`config.mk`:
```
export PLATFORM = ihp-sg13g2
export DESIGN_NAME = uart_rx_ctrl
export DESIGN_NICKNAME = d
export VERILOG_FILES = /design/src/rtl/uart_rx_ctrl.sv
export SDC_FILE = /design/constraint.sdc
export NUM_CORES = 1
export LEC_CHECK = 0
export BUFFER_PORTS_ARGS = -buffer_cell sg13g2_buf_2
export CAP_MARGIN = 20
export CELL_PAD_IN_SITES_DETAIL_PLACEMENT = 1
export CELL_PAD_IN_SITES_GLOBAL_PLACEMENT = 1
export CORE_AREA = 24 24 111 114
export CTS_CLUSTER_DIAMETER = 60
export CTS_CLUSTER_SIZE = 4
export DETAILED_ROUTE_END_ITERATION = 7
export DIE_AREA = 0 0 135 138
export PLACE_DENSITY_LB_ADDON = 0.1
export SKIP_LAST_GASP = 1
export SLEW_MARGIN = 20
export SYNTH_ARGS = -nofsm -noshare
export SYNTH_HDL_FRONTEND = slang
export SYNTH_SLANG_ARGS = --single-unit
```
`constraint.sdc`:
```
create_clock -name clk -period 1.55 [get_ports clk]
set_clock_uncertainty 0.2 [all_clocks]
set_input_delay 0.0775 -clock clk [delete_from_list [all_inputs] [get_ports clk]]
set_output_delay 0.0775 -clock clk [all_outputs]
set_load 0.1 [all_outputs]
```
`src/rtl/uart_rx_ctrl.sv`:
```
// UART receive sequencer: oversampling edge/bit counters, per-bit strobes to the
// sampler/deserializer/checkers, frame acceptance and sticky error status.
module uart_rx_ctrl #(
   parameter int unsigned sampling_bits = 6,
   parameter int unsigned bit_cnt_w     = 4,
   parameter int unsigned frame_data    = 8
) (
   input  logic                     clk,
   input  logic                     rst,
   input  logic                     rx_in,
   input  logic                     par_en,
   input  logic [sampling_bits-1:0] prescale,
   input  logic                     strt_glitch,
   input  logic                     par_err,
   input  logic                     stp_err,
   output logic [sampling_bits-1:0] edge_cnt,
   output logic [bit_cnt_w-1:0]     bit_cnt,
   output logic                     dat_samp_en,
   output logic                     strt_chk_en,
   output logic                     deser_en,
   output logic                     par_chk_en,
   output logic                     stp_chk_en,
   output logic                     data_valid,
   output logic                     par_err_flag,
   output logic                     stp_err_flag
);

   localparam int unsigned EW = sampling_bits;
   localparam int unsigned BW = bit_cnt_w;

   typedef enum logic [2:0] {
      S_IDLE,
      S_START,
      S_DATA,
      S_PARITY,
      S_STOP,
      S_DONE
   } state_t;

   state_t        r_state;
   logic [EW-1:0] r_prescale;
   logic [EW-1:0] r_edge_cnt;
   logic [BW-1:0] r_bit_cnt;
   logic          r_dat_samp_en;
   logic          r_strt_chk_en;
   logic          r_deser_en;
   logic          r_par_chk_en;
   logic          r_stp_chk_en;
   logic          r_data_valid;
   logic          r_par_err_flag;
   logic          r_stp_err_flag;

   logic          w_last_edge;
   logic          w_pre_strobe;
   logic          w_last_data;

   // Strobes are registered, so they are armed one edge early (P-3) to show at P-2.
   assign w_last_edge  = (r_edge_cnt == r_prescale - EW'(1));
   assign w_pre_strobe = (r_edge_cnt == r_prescale - EW'(3));
   assign w_last_data  = (r_bit_cnt == BW'(frame_data));

   always_ff @(posedge clk or negedge rst) begin
      if (!rst) begin
         r_state        <= S_IDLE;
         r_prescale     <= '0;
         r_edge_cnt     <= '0;
         r_bit_cnt      <= '0;
         r_dat_samp_en  <= 1'b0;
         r_strt_chk_en  <= 1'b0;
         r_deser_en     <= 1'b0;
         r_par_chk_en   <= 1'b0;
         r_stp_chk_en   <= 1'b0;
         r_data_valid   <= 1'b0;
         r_par_err_flag <= 1'b0;
         r_stp_err_flag <= 1'b0;
      end else begin
         r_strt_chk_en <= 1'b0;
         r_deser_en    <= 1'b0;
         r_par_chk_en  <= 1'b0;
         r_stp_chk_en  <= 1'b0;
         r_data_valid  <= 1'b0;

         case (r_state)
            S_IDLE: begin
               r_edge_cnt <= '0;
               r_bit_cnt  <= '0;
               if (!rx_in) begin
                  r_state        <= S_START;
                  r_prescale     <= prescale;
                  r_par_err_flag <= 1'b0;
                  r_stp_err_flag <= 1'b0;
                  r_dat_samp_en  <= 1'b1;
               end
            end

            S_START, S_DATA, S_PARITY, S_STOP: begin
               if (!w_last_edge) begin
                  r_edge_cnt    <= r_edge_cnt + EW'(1);
                  r_strt_chk_en <= w_pre_strobe && (r_state == S_START);
                  r_deser_en    <= w_pre_strobe && (r_state == S_DATA);
                  r_par_chk_en  <= w_pre_strobe && (r_state == S_PARITY);
                  r_stp_chk_en  <= w_pre_strobe && (r_state == S_STOP);
               end else begin
                  r_edge_cnt <= '0;
                  r_bit_cnt  <= r_bit_cnt + BW'(1);
                  case (r_state)
                     S_START: begin
                        if (strt_glitch) begin
                           r_state       <= S_IDLE;
                           r_bit_cnt     <= '0;
                           r_dat_samp_en <= 1'b0;
                        end else begin
                           r_state <= S_DATA;
                        end
                     end
                     S_DATA: begin
                        if (w_last_data) begin
                           r_state <= par_en ? S_PARITY : S_STOP;
                        end
                     end
                     S_PARITY: begin
                        r_par_err_flag <= r_par_err_flag | par_err;
                        r_state        <= S_STOP;
                     end
                     S_STOP: begin
                        r_stp_err_flag <= stp_err;
                        r_data_valid   <= !(r_par_err_flag || stp_err);
                        r_state        <= S_DONE;
                        r_bit_cnt      <= '0;
                        r_dat_samp_en  <= 1'b0;
                     end
                     default: ;
                  endcase
               end
            end

            // A low line here is already edge 0 of the next start bit.
            S_DONE: begin
               r_bit_cnt <= '0;
               if (!rx_in) begin
                  r_state        <= S_START;
                  r_edge_cnt     <= EW'(1);
                  r_prescale     <= prescale;
                  r_par_err_flag <= 1'b0;
                  r_stp_err_flag <= 1'b0;
                  r_dat_samp_en  <= 1'b1;
               end else begin
                  r_state    <= S_IDLE;
                  r_edge_cnt <= '0;
               end
            end

            default: begin
               r_state       <= S_IDLE;
               r_edge_cnt    <= '0;
               r_bit_cnt     <= '0;
               r_dat_samp_en <= 1'b0;
            end
         endcase
      end
   end

   assign edge_cnt     = r_edge_cnt;
   assign bit_cnt      = r_bit_cnt;
   assign dat_samp_en  = r_dat_samp_en;
   assign strt_chk_en  = r_strt_chk_en;
   assign deser_en     = r_deser_en;
   assign par_chk_en   = r_par_chk_en;
   assign stp_chk_en   = r_stp_chk_en;
   assign data_valid   = r_data_valid;
   assign par_err_flag = r_par_err_flag;
   assign stp_err_flag = r_stp_err_flag;

endmodule

```
**After elaboration in Yosys (flattened, before gate mapping)**

Cells that the tools add are included.

- Equality and inequality tests: 17
- Bitwise gates (word level): 2
- Add/sub/neg operators: 4
- Multiplexer cells: 38
- Reduce and logical (&&, ||, !) cells: 15

Operator list:

| kind | number |
|---|---|
| 1-bit two-way mux | 21 |
| 4-bit AND reduction | 4 |
| 6-bit == test | 2 |
| 3-bit two-way mux | 4 |
| 4-bit two-way mux | 3 |
| 3-bit case mux with 4 select lines | 1 |
| 6-bit case mux with 2 select lines | 1 |
| 2-bit != test (second input constant) | 5 |
| 3-bit != test (second input constant) | 3 |
| 3-bit case mux with 3 select lines | 1 |
| 1-bit case mux with 2 select lines | 4 |
| 4-bit case mux with 2 select lines | 1 |
| 6-bit by 1-bit adder with 6-bit output (second input constant) | 1 |
| 3-bit by 2-bit == test with 1-bit output (second input constant) | 2 |
| 3-bit == test (second input constant) | 2 |
| 6-bit two-way mux | 1 |
| 6-bit by 1-bit subtractor with 6-bit output (second input constant) | 1 |
| 6-bit by 2-bit subtractor with 6-bit output (second input constant) | 1 |
| 5-bit != test (second input constant) | 1 |
| 4-bit by 1-bit adder with 4-bit output (second input constant) | 1 |
| 4-bit == test (second input constant) | 1 |
| 1-bit logical AND | 4 |
| 4-bit OR reduction | 1 |
| 3-bit by 1-bit == test with 1-bit output (second input constant) | 1 |
| 9 further kinds | 9 |

- Logic and storage cells: 88
- Bits in registers: 27
- Output and inout bits: 18

**Depth between registers and ports, before layout**

Gate-level depths: netlist of the first run.

- Word-level depth: 5
- Mapped depth: 8
- Gate-level depth less buffers: 6

**Worst setup path before layout of the first run**

Ideal clock, no wire load.

- Path kind: flip-flop to flip-flop
- Start: register r_edge_cnt[3] (netlist: edge_cnt[3])
- End: register r_bit_cnt[0] (netlist: bit_cnt[0])
- Buffers on the path: 1
- Stages on the path, launching flop included: 8
- Period minus slack after synthesis: 1.904 ns
- Setup slack: -0.354 ns
- Data arrival time: 1.567 ns
- Setup time: 0.137 ns
- Path through: dfrbpq_1 > xnor2_1 > and2_1 > a221oi_1 > or3_1 > buf_8 > a22oi_1 > nor4_2

- Cells in the longest elaborated chain, start to end: 2

Ends and longest elaborated chain:

| what | RTL line | RTL |
|---|---|---|
| start, declared | 42 | `logic [EW-1:0] r_edge_cnt;` |
| start signal, assigned | 98 | `r_edge_cnt <= r_edge_cnt + EW'(1);` |
| 6-bit == test | 58 | `assign w_last_edge = (r_edge_cnt == r_prescale - EW'(1));` |
| 2-bit != test (no line) | -- |  |
| end signal, assigned | 105 | `r_bit_cnt <= r_bit_cnt + BW'(1);` |
| end, declared | 43 | `logic [BW-1:0] r_bit_cnt;` |

No other way between the ends.
A chain may end at the register's enable or synchronous reset.

**Worst setup path in the final report of the first run**

- Start: register r_prescale[0]
- End: register r_bit_cnt[1] (netlist: bit_cnt[1])

- Cells in the longest elaborated chain, start to end: 3

Ends and longest elaborated chain:

| what | RTL line | RTL |
|---|---|---|
| start, declared | 41 | `logic [EW-1:0] r_prescale;` |
| start signal, assigned | 89 | `r_prescale <= prescale;` |
| start signal, assigned | 143 | `r_prescale <= prescale;` |
| 6-bit by 1-bit subtractor with 6-bit output | 58 |  |
| 6-bit == test | 58 |  |
| 2-bit != test (no line) | -- |  |

No other way between the ends.

==> flow_summary_export.csv, run 1 <==
group,metric,value,unit
yosys,yosys_warnings,1,
timing,setup_slack,-0.0125,ns
die,dieArea,18600,um2
yosys,synth_nets,193,
timing,rsz0062_at_grt,"true",
placement,dpl.hpwl,5500,um
timing,finalHoldViolCount,0,
power,irDropWorstVdd,6.16,mV
final_layout,fin_util,49.9,%
setup_path,cp_max_fo,5,
die,rows,23,
timing,min_period_over_period,101,%
final_layout,fill_cells,539,
run,cap_violations,0,
cts,cts_tree,"done",
global_routing,track_usage,5.19,%
power,seqPwrFrac,41.4,%
global_routing,grt_pass1_wl,10900,um
cts,clockBufferDepth,2,
setup_path,start_kind,"flop",
final_layout,drive_above_1_share,26.0,%
routing,routed_wl,7100,um
setup_path,endpoint_kind,"flop",
yosys,yosysSeqAreaShare,45.5,%
yosys,post-synth-top-area-cell,"dfrbpq_1",
cts,clk_pin_slew,0.06,ns
routing,wl_per_cell,26.8,um
routing,vias,1608,
routing,drcViolationCount,0,
cts,cts_sinks,27,
die,start_util,38.5,%
setup_path,worstPathArrival,1.44,ns
timing,final-setup-viol-count,5,
final_layout,layout_common_cells,"buf_2, buf_1, nor2_1",
power,power.internal,2.04,mW
setup_path,path_class,"flop to flop",
placement,dp_cells,238,
global_routing,grt_max_degree,9,
power,p_sw_share,40.8,%
final_layout,mostFrequentLayoutCell,"buf_2",
power,p_total,3.45,mW
power,p_switching,1.41,mW
yosys,ys_seq_elements,27,
setup_path,worstReg2RegStart,"r_prescale[0]$_DFFE_PN0P_",
timing,relSlewSlack,84.9,%
die,taps,0,
die,core,7550,um2
yosys,syn_area_per_cell,16.1,um2
power,p_leak,230,nW
routing,metal4_length,167,um
final_layout,nets,277,
setup_path,startpoint,"r_prescale[0]$_DFFE_PN0P_",
routing,wl_metal3,2970,um
yosys,syn_area,2910,um2
yosys,synth.area.top_cells,"dfrbpq_1, nor2_1, nor3_1, a21oi_1, o21ai_1",
final_layout,final_cells,265,
power,p_clk_share,8.8,%
power,comb_power_share,49.8,%
timing,period_needed,1.56,ns
yosys,synthDistinctLibCells,29,
final_layout,syn2layout_area_growth,29.8,%
min_path,min-delay-start,"dat_samp_en$_DFFE_PN0P_",
global_routing,grt_pass1_vias,1661,
yosys,synth_top_area_share,45.5,%
timing,worst_pin_slew,0.380,ns
routing,vias_per_cell,6.07,
die,ios,31,
cts,cts_buffers,5,
die,die_h,138,um
timing,timing.fmax,640,MHz
yosys,syn_inst,180,
outcome,violations,"negative setup slack",
final_layout,antennaDiodeCount,0,
cts,root_buffer,"buf_4",
placement,port_buffers,30,
routing,first_iter_violations,129,
outcome,outcome,"complete, but fails checks",
timing,maxSlewViolCount,0,
routing,ant_nets,0,
global_routing,grt_remaining_overflow,0,
min_path,hold_class,"flop to flop",
cts,clock_latency,0.20,ns
timing,drv_fanout,0,
routing,firstDrtPassIters,4,
cts,htree_levels,2,
setup_path,crit_required,1.43,ns
timing,hold_ws,0.143,ns
placement,gp_congestion,0.472,
global_routing,grt_antenna_before_repair,0,
routing,metal2_length,3960,um
setup_path,rrSetupSlack,-0.01,ns
power,power.density,915,nW/um2
die,die_w,135,um
## Yosys cell counts, drive strengths merged
master and count:
nor2 21, a21o 4, inv 11, a221oi 5
buf 6, mux2 7, o21ai 12, nand2 10
and3 2, xnor2 7, and2 5, xor2 5
nor4 10, nand2b 6, nor3 13, a22oi 3
or4 1, dfrbpq 27, a21oi 12, nor2b 2
nand4 2, or2 1, nand3 4, or3 4
## power by group through the flow
stage | logic [mW] | clock network, mW | registers [mW]
after floorplan | 0.735 | 0 | 1.84
after global placement | 1.56 | 0 | 1.42
after detailed placement | 1.60 | 0 | 1.44
after CTS | 1.69 | 0.310 | 1.43
after global routing | 1.86 | 0.334 | 1.45
final | 1.72 | 0.302 | 1.43
## logic make-up after synthesis
family / Yosys count / share of synthesized area, %
buffers and inverters: 17 / 4.87
muxes: 7 / 4.49
xor gates and xnor gates: 12 / 5.99
AOI/OAI and AO/OA: 36 / 12.9
and+or+nand+nor: 81 / 26.3
DFF: 27 / 45.5
## flip-flops by register name, summed over array words and instances (netlist names)
name and flops:
stp_chk_en 1, stp_err_flag 1, bit_cnt 4, r_state 3
dat_samp_en 1, edge_cnt 6, deser_en 1, r_prescale 6
strt_chk_en 1, par_err_flag 1, par_chk_en 1, data_valid 1
## metrics by stage
stage	instance area [um2]	setup slack (ns)	setup TNS (ns)
after floorplan	2930	-0.0837	-0.521
after global placement	3380	-0.0297	-0.0906
after detailed placement	3380	-0.0770	-0.537
after CTS	3740	0.00659	0
after global routing	3770	-0.131	-1.62
final	3770	-0.0125	-0.0301
## layer usage
layer / vias to the layer above / share of wire, % / GRT usage (%)
Metal1: 830 / - / -
Metal2: 741 / 56 / 13.4
Metal3: 37 / 42 / 7.88
Metal4: 0 / 2.4 / 0
Metal5: - / 0 / 0
## worst max-delay path, stage by stage (launching register included)
cell,delay (ns)
dfrbpq_2,0.21
nor4_2,0.18
buf_1,0.12
nor4_1,0.05
a221oi_1,0.10
buf_2,0.14
buf_2,0.09
nor4_2,0.03
buf_2,0.10
or3_1,0.14
a21oi_1,0.07
## what timing repair did
| action | CTS | global route |
|---|---|---|
| setup buffers | 5 | 3 |
| gates resized for setup | 8 | 4 |
| setup endpoints to repair | 16 | 25 |
| endpoints found under the hold margin | 18 | 0 |
| hold buffers | 12 | 0 |
| pin swaps | 8 | 4 |
## area by class of cell
cell class / instances / area (um2) / area share, %
timing repair buffer: 83 / 798 / 21.2
clock buffer: 7 / 87.1 / 2.31
clock inverter: 1 / 5.44 / 0.144
sequential: 27 / 1340 / 35.5
inverter: 11 / 61.7 / 1.64
multi-input combinational: 136 / 1480 / 39.2
## final timing paths
kind	end	cells past startpoint
min in group asynchronous	par_err_flag$_DFFE_PN0P_	2
max	bit_cnt[1]$_DFFE_PN0P_	10
min	dat_samp_en$_DFFE_PN0P_	2
max in group asynchronous	edge_cnt[2]$_DFF_PN0_	3
min reg2reg	dat_samp_en$_DFFE_PN0P_	2
max reg2reg	bit_cnt[1]$_DFFE_PN0P_	10
No activity file was read; power rests on OpenSTA's default activity.
==> run 2, diff against run 1 <==
--- a/config.mk
+++ b/config.mk
@@ -5,16 +5,18 @@
 export SDC_FILE = /design/constraint.sdc
 export NUM_CORES = 1
 export LEC_CHECK = 0
+export ABC_AREA = 1
 export BUFFER_PORTS_ARGS = -buffer_cell sg13g2_buf_2
-export CAP_MARGIN = 20
+export CAP_MARGIN = 40
 export CELL_PAD_IN_SITES_DETAIL_PLACEMENT = 1
 export CELL_PAD_IN_SITES_GLOBAL_PLACEMENT = 1
-export CORE_AREA = 24 24 111 114
+export CORE_AREA = 24 24 110 113
 export CTS_CLUSTER_DIAMETER = 60
 export CTS_CLUSTER_SIZE = 4
 export DETAILED_ROUTE_END_ITERATION = 7
-export DIE_AREA = 0 0 135 138
+export DIE_AREA = 0 0 134 137
 export PLACE_DENSITY_LB_ADDON = 0.1
+export RECOVER_POWER = 50
 export SKIP_LAST_GASP = 1
 export SLEW_MARGIN = 20
 export SYNTH_ARGS = -nofsm -noshare
==> run 2 against run 1 <==
Worst hold slack got worse by 0.035 ns. Global-route usage down 0.58 points. Die area fell by 1.5%. The run now ends clean. Final area fell by 9.3%. Sequential power decreased by 8%. Routed wire length fell by 16%. Fmax is 3.2% higher. Highest routed layer unchanged. Critical path depth is 2 higher. Register-to-register slack better by 0.05 ns. Non-clock buffer count is 26 lower.
==> flow_summary_export.csv, run 2 <==
group,metric,value,unit
yosys,syn_area,2770,um2
setup_path,start_kind,"flop",
cts,clockBufferDepth,2,
yosys,syn_inst,189,
timing,relSlewSlack,82.1,%
final_layout,mostFrequentLayoutCell,"nand2_1",
power,irDropWorstVdd,9.00,mV
die,start_util,38.8,%
yosys,yosys-top-cells-count,"nand2_1, dfrbpq_1, nor2_1",
die,taps,0,
timing,timing.fmax,661,MHz
yosys,synth_ff_type,"dfrbpq_1",
timing,hold_ws,0.108,ns
routing,firstDrtPassIters,4,
die,rows,22,
yosys,yosysSeqAreaShare,47.8,%
timing,finalSetupTns,0,ns
cts,root_buffer,"buf_4",
die,core,7150,um2
final_layout,nets,263,
yosys,post-synth-top-area-cell,"dfrbpq_1",
yosys,yosysMostFrequentCell,"nand2_1",
routing,vias_per_cell,5.29,
power,p_leak,223,nW
setup_path,cpMaxStageDelayCell,"dfrbpq_2",
cts,htree_levels,2,
global_routing,track_usage,4.61,%
yosys,ys_seq_elements,27,
yosys,syn_area_per_cell,14.6,um2
setup_path,path_class,"flop to flop",
setup_path,worstPathArrival,1.39,ns
yosys,synth_top_area_share,47.8,%
global_routing,grt_remaining_overflow,0,
timing,period_needed,1.51,ns
min_path,hold_class,"flop to flop",
final_layout,syn2layout_area_growth,23.5,%
final_layout,antennaDiodeCount,0,
timing,final-setup-viol-count,0,
cts,clock_latency,0.20,ns
setup_path,startpoint,"r_prescale[0]$_DFFE_PN0P_",
outcome,outcome,"finished clean",
routing,vias,1327,
setup_path,critPathTopFamily,"simple AND/OR/NAND/NOR gates",
yosys,synth.area.top_cells,"dfrbpq_1, nand2_1, nor2_1, xnor2_1, inv_1",
setup_path,reg2reg_depth,12,
setup_path,cp_max_fo,8,
routing,routed_wl,5940,um
setup_path,cp_cell_sequence,"nor2_2, nand3_1, buf_1, nor2_2, xnor2_1, nor2_2, nand2_2, nand2_2, buf_8, nand2_1, nand2_2, a21oi_2",
routing,metal4_length,25,um
global_routing,grt_max_degree,9,
timing,worst_pin_slew,0.450,ns
routing,wl_per_cell,23.7,um
setup_path,worst-path-stages,12,
global_routing,grt_pass1_vias,1415,
placement,port_buffers,30,
yosys,yosys_warnings,1,
setup_path,endpoint_kind,"flop",
global_routing,grt_pass1_wl,9450,um
timing,finalHoldViolCount,0,
routing,first_iter_violations,54,
run,cap_violations,0,
timing,min_period_over_period,97.7,%
placement,dpl.hpwl,4610,um
timing,drv_fanout,0,
routing,drcViolationCount,0,
cts,cts_buffers,5,
final_layout,layout_common_cells,"nand2_1, buf_1, inv_1, nor2_1, dfrbpq_1",
routing,metal2_length,3760,um
yosys,synthDistinctLibCells,25,
timing,rsz0062_at_grt,"true",
setup_path,slowest_delay,0.21,ns
min_path,min-delay-start,"r_state[0]$_DFFE_PN0P_",
die,dieArea,18400,um2
setup_path,crit_required,1.43,ns
setup_path,worstReg2RegStart,"r_prescale[0]$_DFFE_PN0P_",
die,ios,31,
setup_path,crit_buf_inv,2,
setup_path,rrSetupSlack,0.04,ns
cts,cts_sinks,27,
global_routing,grt_antenna_before_repair,0,
final_layout,drive_above_1_share,19.1,%
cts,cts_tree,"done",
cts,clk_pin_slew,0.06,ns
placement,dp_slack,-0.0776,ns
min_path,min_path_cells,1,
timing,setup_slack,0.0362,ns
placement,gp_congestion,0.502,
routing,ant_nets,0,
die,die_h,137,um
routing,wl_metal3,2160,um
yosys,synth_nets,202,
power,power.density,855,nW/um2
die,die_w,134,um
timing,maxSlewViolCount,0,
-- run 2: cell count changes after synthesis, moves of 5 or more --
cell | before | now
nor3_1 | 13 | 7
nand2b_1 | 6 | 1
and2_1 | 5 | 0
inv_1 | 11 | 23
a221oi_1 | 5 | 0
nor4_1 | 7 | 2
nand3_1 | 4 | 9
o21ai_1 | 12 | 7
nand2_1 | 10 | 41
-- run 2: kinds of logic after synthesis --
kind of cell	Yosys count	synth area share, %
and+or+nand+nor	101	30.5
DFF	27	47.8
buffers and inverters	27	7.54
AOI/OAI and AO/OA	21	7.21
xor gates and xnor gates	12	6.29
muxes	1	0.655
-- run 2: timing repair --
item | in CTS | in global routing
endpoints found under the hold margin | 16 | 0
hold buffers | 12 | 0
pin swaps | 3 | 7
setup endpoints to repair | 7 | 17
gates resized for setup | 2 | 17
setup buffers | 2 | 5
-- run 2: power by group --
group          switching, mW  internal, mW
registers              0.110          1.20
clock network          0.158         0.136
logic                  0.866         0.452
total                   1.13          1.79
-- run 2: worst paths after layout --
kind	end
worst min register to register	deser_en$_DFF_PN0_
min in group asynchronous	r_state[1]$_DFFE_PN0P_
worst min-delay path	deser_en$_DFF_PN0_
worst max register to register	bit_cnt[2]$_DFFE_PN0P_
max in group asynchronous	edge_cnt[5]$_DFF_PN0_
worst max-delay path	bit_cnt[2]$_DFFE_PN0P_
-- run 2: per-stage QoR --
| step | cells | utilization (%) | instance area [um2] | total power, mW |
|---|---|---|---|---|
| 4_1_cts | 246 | 46.7 | 3340 | 2.83 |
| 6_report | 251 | 47.9 | 3420 | 2.92 |
| 2_1_floorplan | 189 | - | 2770 | 2.31 |
| 3_5_place_dp | 224 | 42.4 | 3030 | 2.49 |
| 5_1_grt | 251 | 47.9 | 3420 | 3.11 |
| 3_3_place_gp | 224 | 42.4 | 3030 | 2.46 |
-- run 2: metal layers --
metal	track usage (%)	part of all wire, %	up-vias
Metal5	0	0	-
Metal4	0	0.42	0
Metal1	-	-	749
Metal2	12.7	63	570
Metal3	6.37	36	8
-- run 2: final cells by class --
class / count / area (um2)
clock buffer: 7 / 87.1
clock inverter: 1 / 5.44
fill: 531 / 3720
inverter: 24 / 134
multi-input combinational: 135 / 1280
sequential: 27 / 1330
timing repair buffer: 57 / 584
==> run 3, diff against run 2 <==
--- a/config.mk
+++ b/config.mk
@@ -16,7 +16,6 @@
 export DETAILED_ROUTE_END_ITERATION = 7
 export DIE_AREA = 0 0 134 137
 export PLACE_DENSITY_LB_ADDON = 0.1
-export RECOVER_POWER = 50
 export SKIP_LAST_GASP = 1
 export SLEW_MARGIN = 20
 export SYNTH_ARGS = -nofsm -noshare
==> run 3 against run 2 <==
Worst hold slack improved by 0.00078 ns. Critical path depth did not move. Flip-flop and latch count did not move. Via count rose by 1.9%. Clock power barely moved. Global-route usage did not move. Routed wire length rose by 0.74%. Non-clock buffer count did not move. Critical path type unchanged. Largest power group unchanged.
==> flow_summary_export.csv, run 3 (synthesized netlist as in run 2, its figures left out) <==
group,metric,value,unit
power,p_total,2.94,mW
outcome,outcome,"finished clean",
cts,clk_pin_slew,0.05,ns
timing,hold_ws,0.109,ns
cts,cts_tree,"done",
die,die_h,137,um
die,die_w,134,um
final_layout,syn2layout_area_growth,24.6,%
setup_path,crit_required,1.43,ns
cts,htree_levels,2,
power,irDropWorstVdd,9.10,mV
final_layout,mostFrequentLayoutCell,"nand2_1",
timing,worst_pin_slew,0.241,ns
final_layout,nets,263,
placement,dp_slack,-0.0776,ns
routing,first_iter_violations,67,
setup_path,path_class,"flop to flop",
placement,dpl_cell_area,3030,um2
final_layout,drive_above_1_share,25.5,%
routing,vias_per_cell,5.39,
timing,rsz0062_at_grt,"true",
cts,clock_latency,0.20,ns
final_layout,fill_cells,522,
final_layout,final_cells,251,
die,rows,22,
run,cap_violations,0,
global_routing,grt_remaining_overflow,0,
setup_path,cpMaxStageDelayCell,"dfrbpq_2",
timing,min_period_over_period,97.3,%
min_path,hold_class,"flop to flop",
routing,ant_nets,0,
global_routing,track_usage,4.61,%
placement,gp_congestion,0.502,
setup_path,cp_cell_sequence,"nor2_2, nand3_1, buf_1, nor2_2, xnor2_1, nor2_2, nand2_2, nand2_2, buf_8, nand2_1, nand2_2, a21oi_2",
global_routing,grt_max_degree,9,
timing,timing.fmax,663,MHz
timing,final-setup-viol-count,0,
timing,drv_fanout,0,
cts,cts_sinks,27,
die,ios,31,
die,dieArea,18400,um2
placement,dpl.hpwl,4610,um
setup_path,slowest_delay,0.21,ns
final_layout,antennaDiodeCount,0,
timing,setup_slack,0.0413,ns
final_layout,fin_util,48.3,%
timing,maxSlewViolCount,0,
routing,firstDrtPassIters,4,
routing,routed_wl,5990,um
timing,relSlewSlack,90.4,%
setup_path,endpoint_kind,"flop",
global_routing,grt_antenna_before_repair,0,
final_layout,stdcell_area,3450,um2
global_routing,grt_pass1_vias,1415,
routing,drcViolationCount,0,
setup_path,start_kind,"flop",
cts,root_buffer,"buf_4",
die,core,7150,um2
routing,wl_per_cell,23.8,um
setup_path,worstPathArrival,1.39,ns
timing,finalSetupTns,0,ns
placement,dp_cells,224,
die,start_util,38.8,%
die,taps,0,
routing,vias,1352,
final_layout,layout_common_cells,"nand2_1, buf_2, inv_1, nor2_1, dfrbpq_1",
power,p_leak,224,nW
cts,cts_buffers,5,
global_routing,grt_pass1_wl,9450,um
cts,clockBufferDepth,2,
power,power.density,854,nW/um2
timing,period_needed,1.51,ns
placement,port_buffers,30,
timing,finalHoldViolCount,0,
setup_path,cp_max_fo,8,
-- run 3: changes by cell type in the layout (fill, tap and decap cells not counted) --
cell	before	now
buf_1	29	13
buf_2	16	32
-- run 3: path summary, 6_finish.rpt --
check	slack, ns	startpoint	cells past startpoint	endpoint
min in group asynchronous	0.26	rst	2	r_state[1]$_DFFE_PN0P_
max	0.04	r_prescale[0]$_DFFE_PN0P_	12	bit_cnt[2]$_DFFE_PN0P_
max reg2reg	0.04	r_prescale[0]$_DFFE_PN0P_	12	bit_cnt[2]$_DFFE_PN0P_
max in group asynchronous	0.57	rst	3	edge_cnt[5]$_DFF_PN0_
min	0.11	dat_samp_en$_DFFE_PN0P_	2	dat_samp_en$_DFFE_PN0P_
min reg2reg	0.11	dat_samp_en$_DFFE_PN0P_	2	dat_samp_en$_DFFE_PN0P_
-- run 3: what timing repair did --
action	in CTS	in global routing
pin swaps	3	7
hold buffers	12	0
hold endpoints to repair	16	0
setup endpoints to repair	7	17
setup buffers	2	5
resized for setup	2	17
-- run 3: per-layer routing --
layer   up-vias  share of wire, %  wire length [um]  global-route usage, %
Metal5        -                 0                 0                      0
Metal4        0              0.85                51                      0
Metal3       15                36              2150                   6.37
Metal2      587                63              3780                   12.7
Metal1      750                 -                 -                      -
-- run 3: area by class of cell --
type / count / area (um2) / share of cell area (%)
clock buffer: 7 / 87.1 / 2.52
sequential: 27 / 1330 / 38.6
multi-input combinational: 135 / 1280 / 37.0
timing repair buffer: 57 / 613 / 17.8
clock inverter: 1 / 5.44 / 0.158
inverter: 24 / 134 / 3.89
-- run 3: critical path, delay by kind of cell (launching register included) --
family | cells | cell delay [ns]
AND/OR/NAND/NOR | 8 | 0.59
buffers and inverters | 2 | 0.23
flip-flops | 1 | 0.21
XOR/XNOR | 1 | 0.10
AO/OA/AOI/OAI | 1 | 0.06
-- run 3: where the power goes --
part	switching [mW]	internal, mW
Sequential	0.112	1.20
Clock	0.161	0.136
Combinational	0.869	0.466
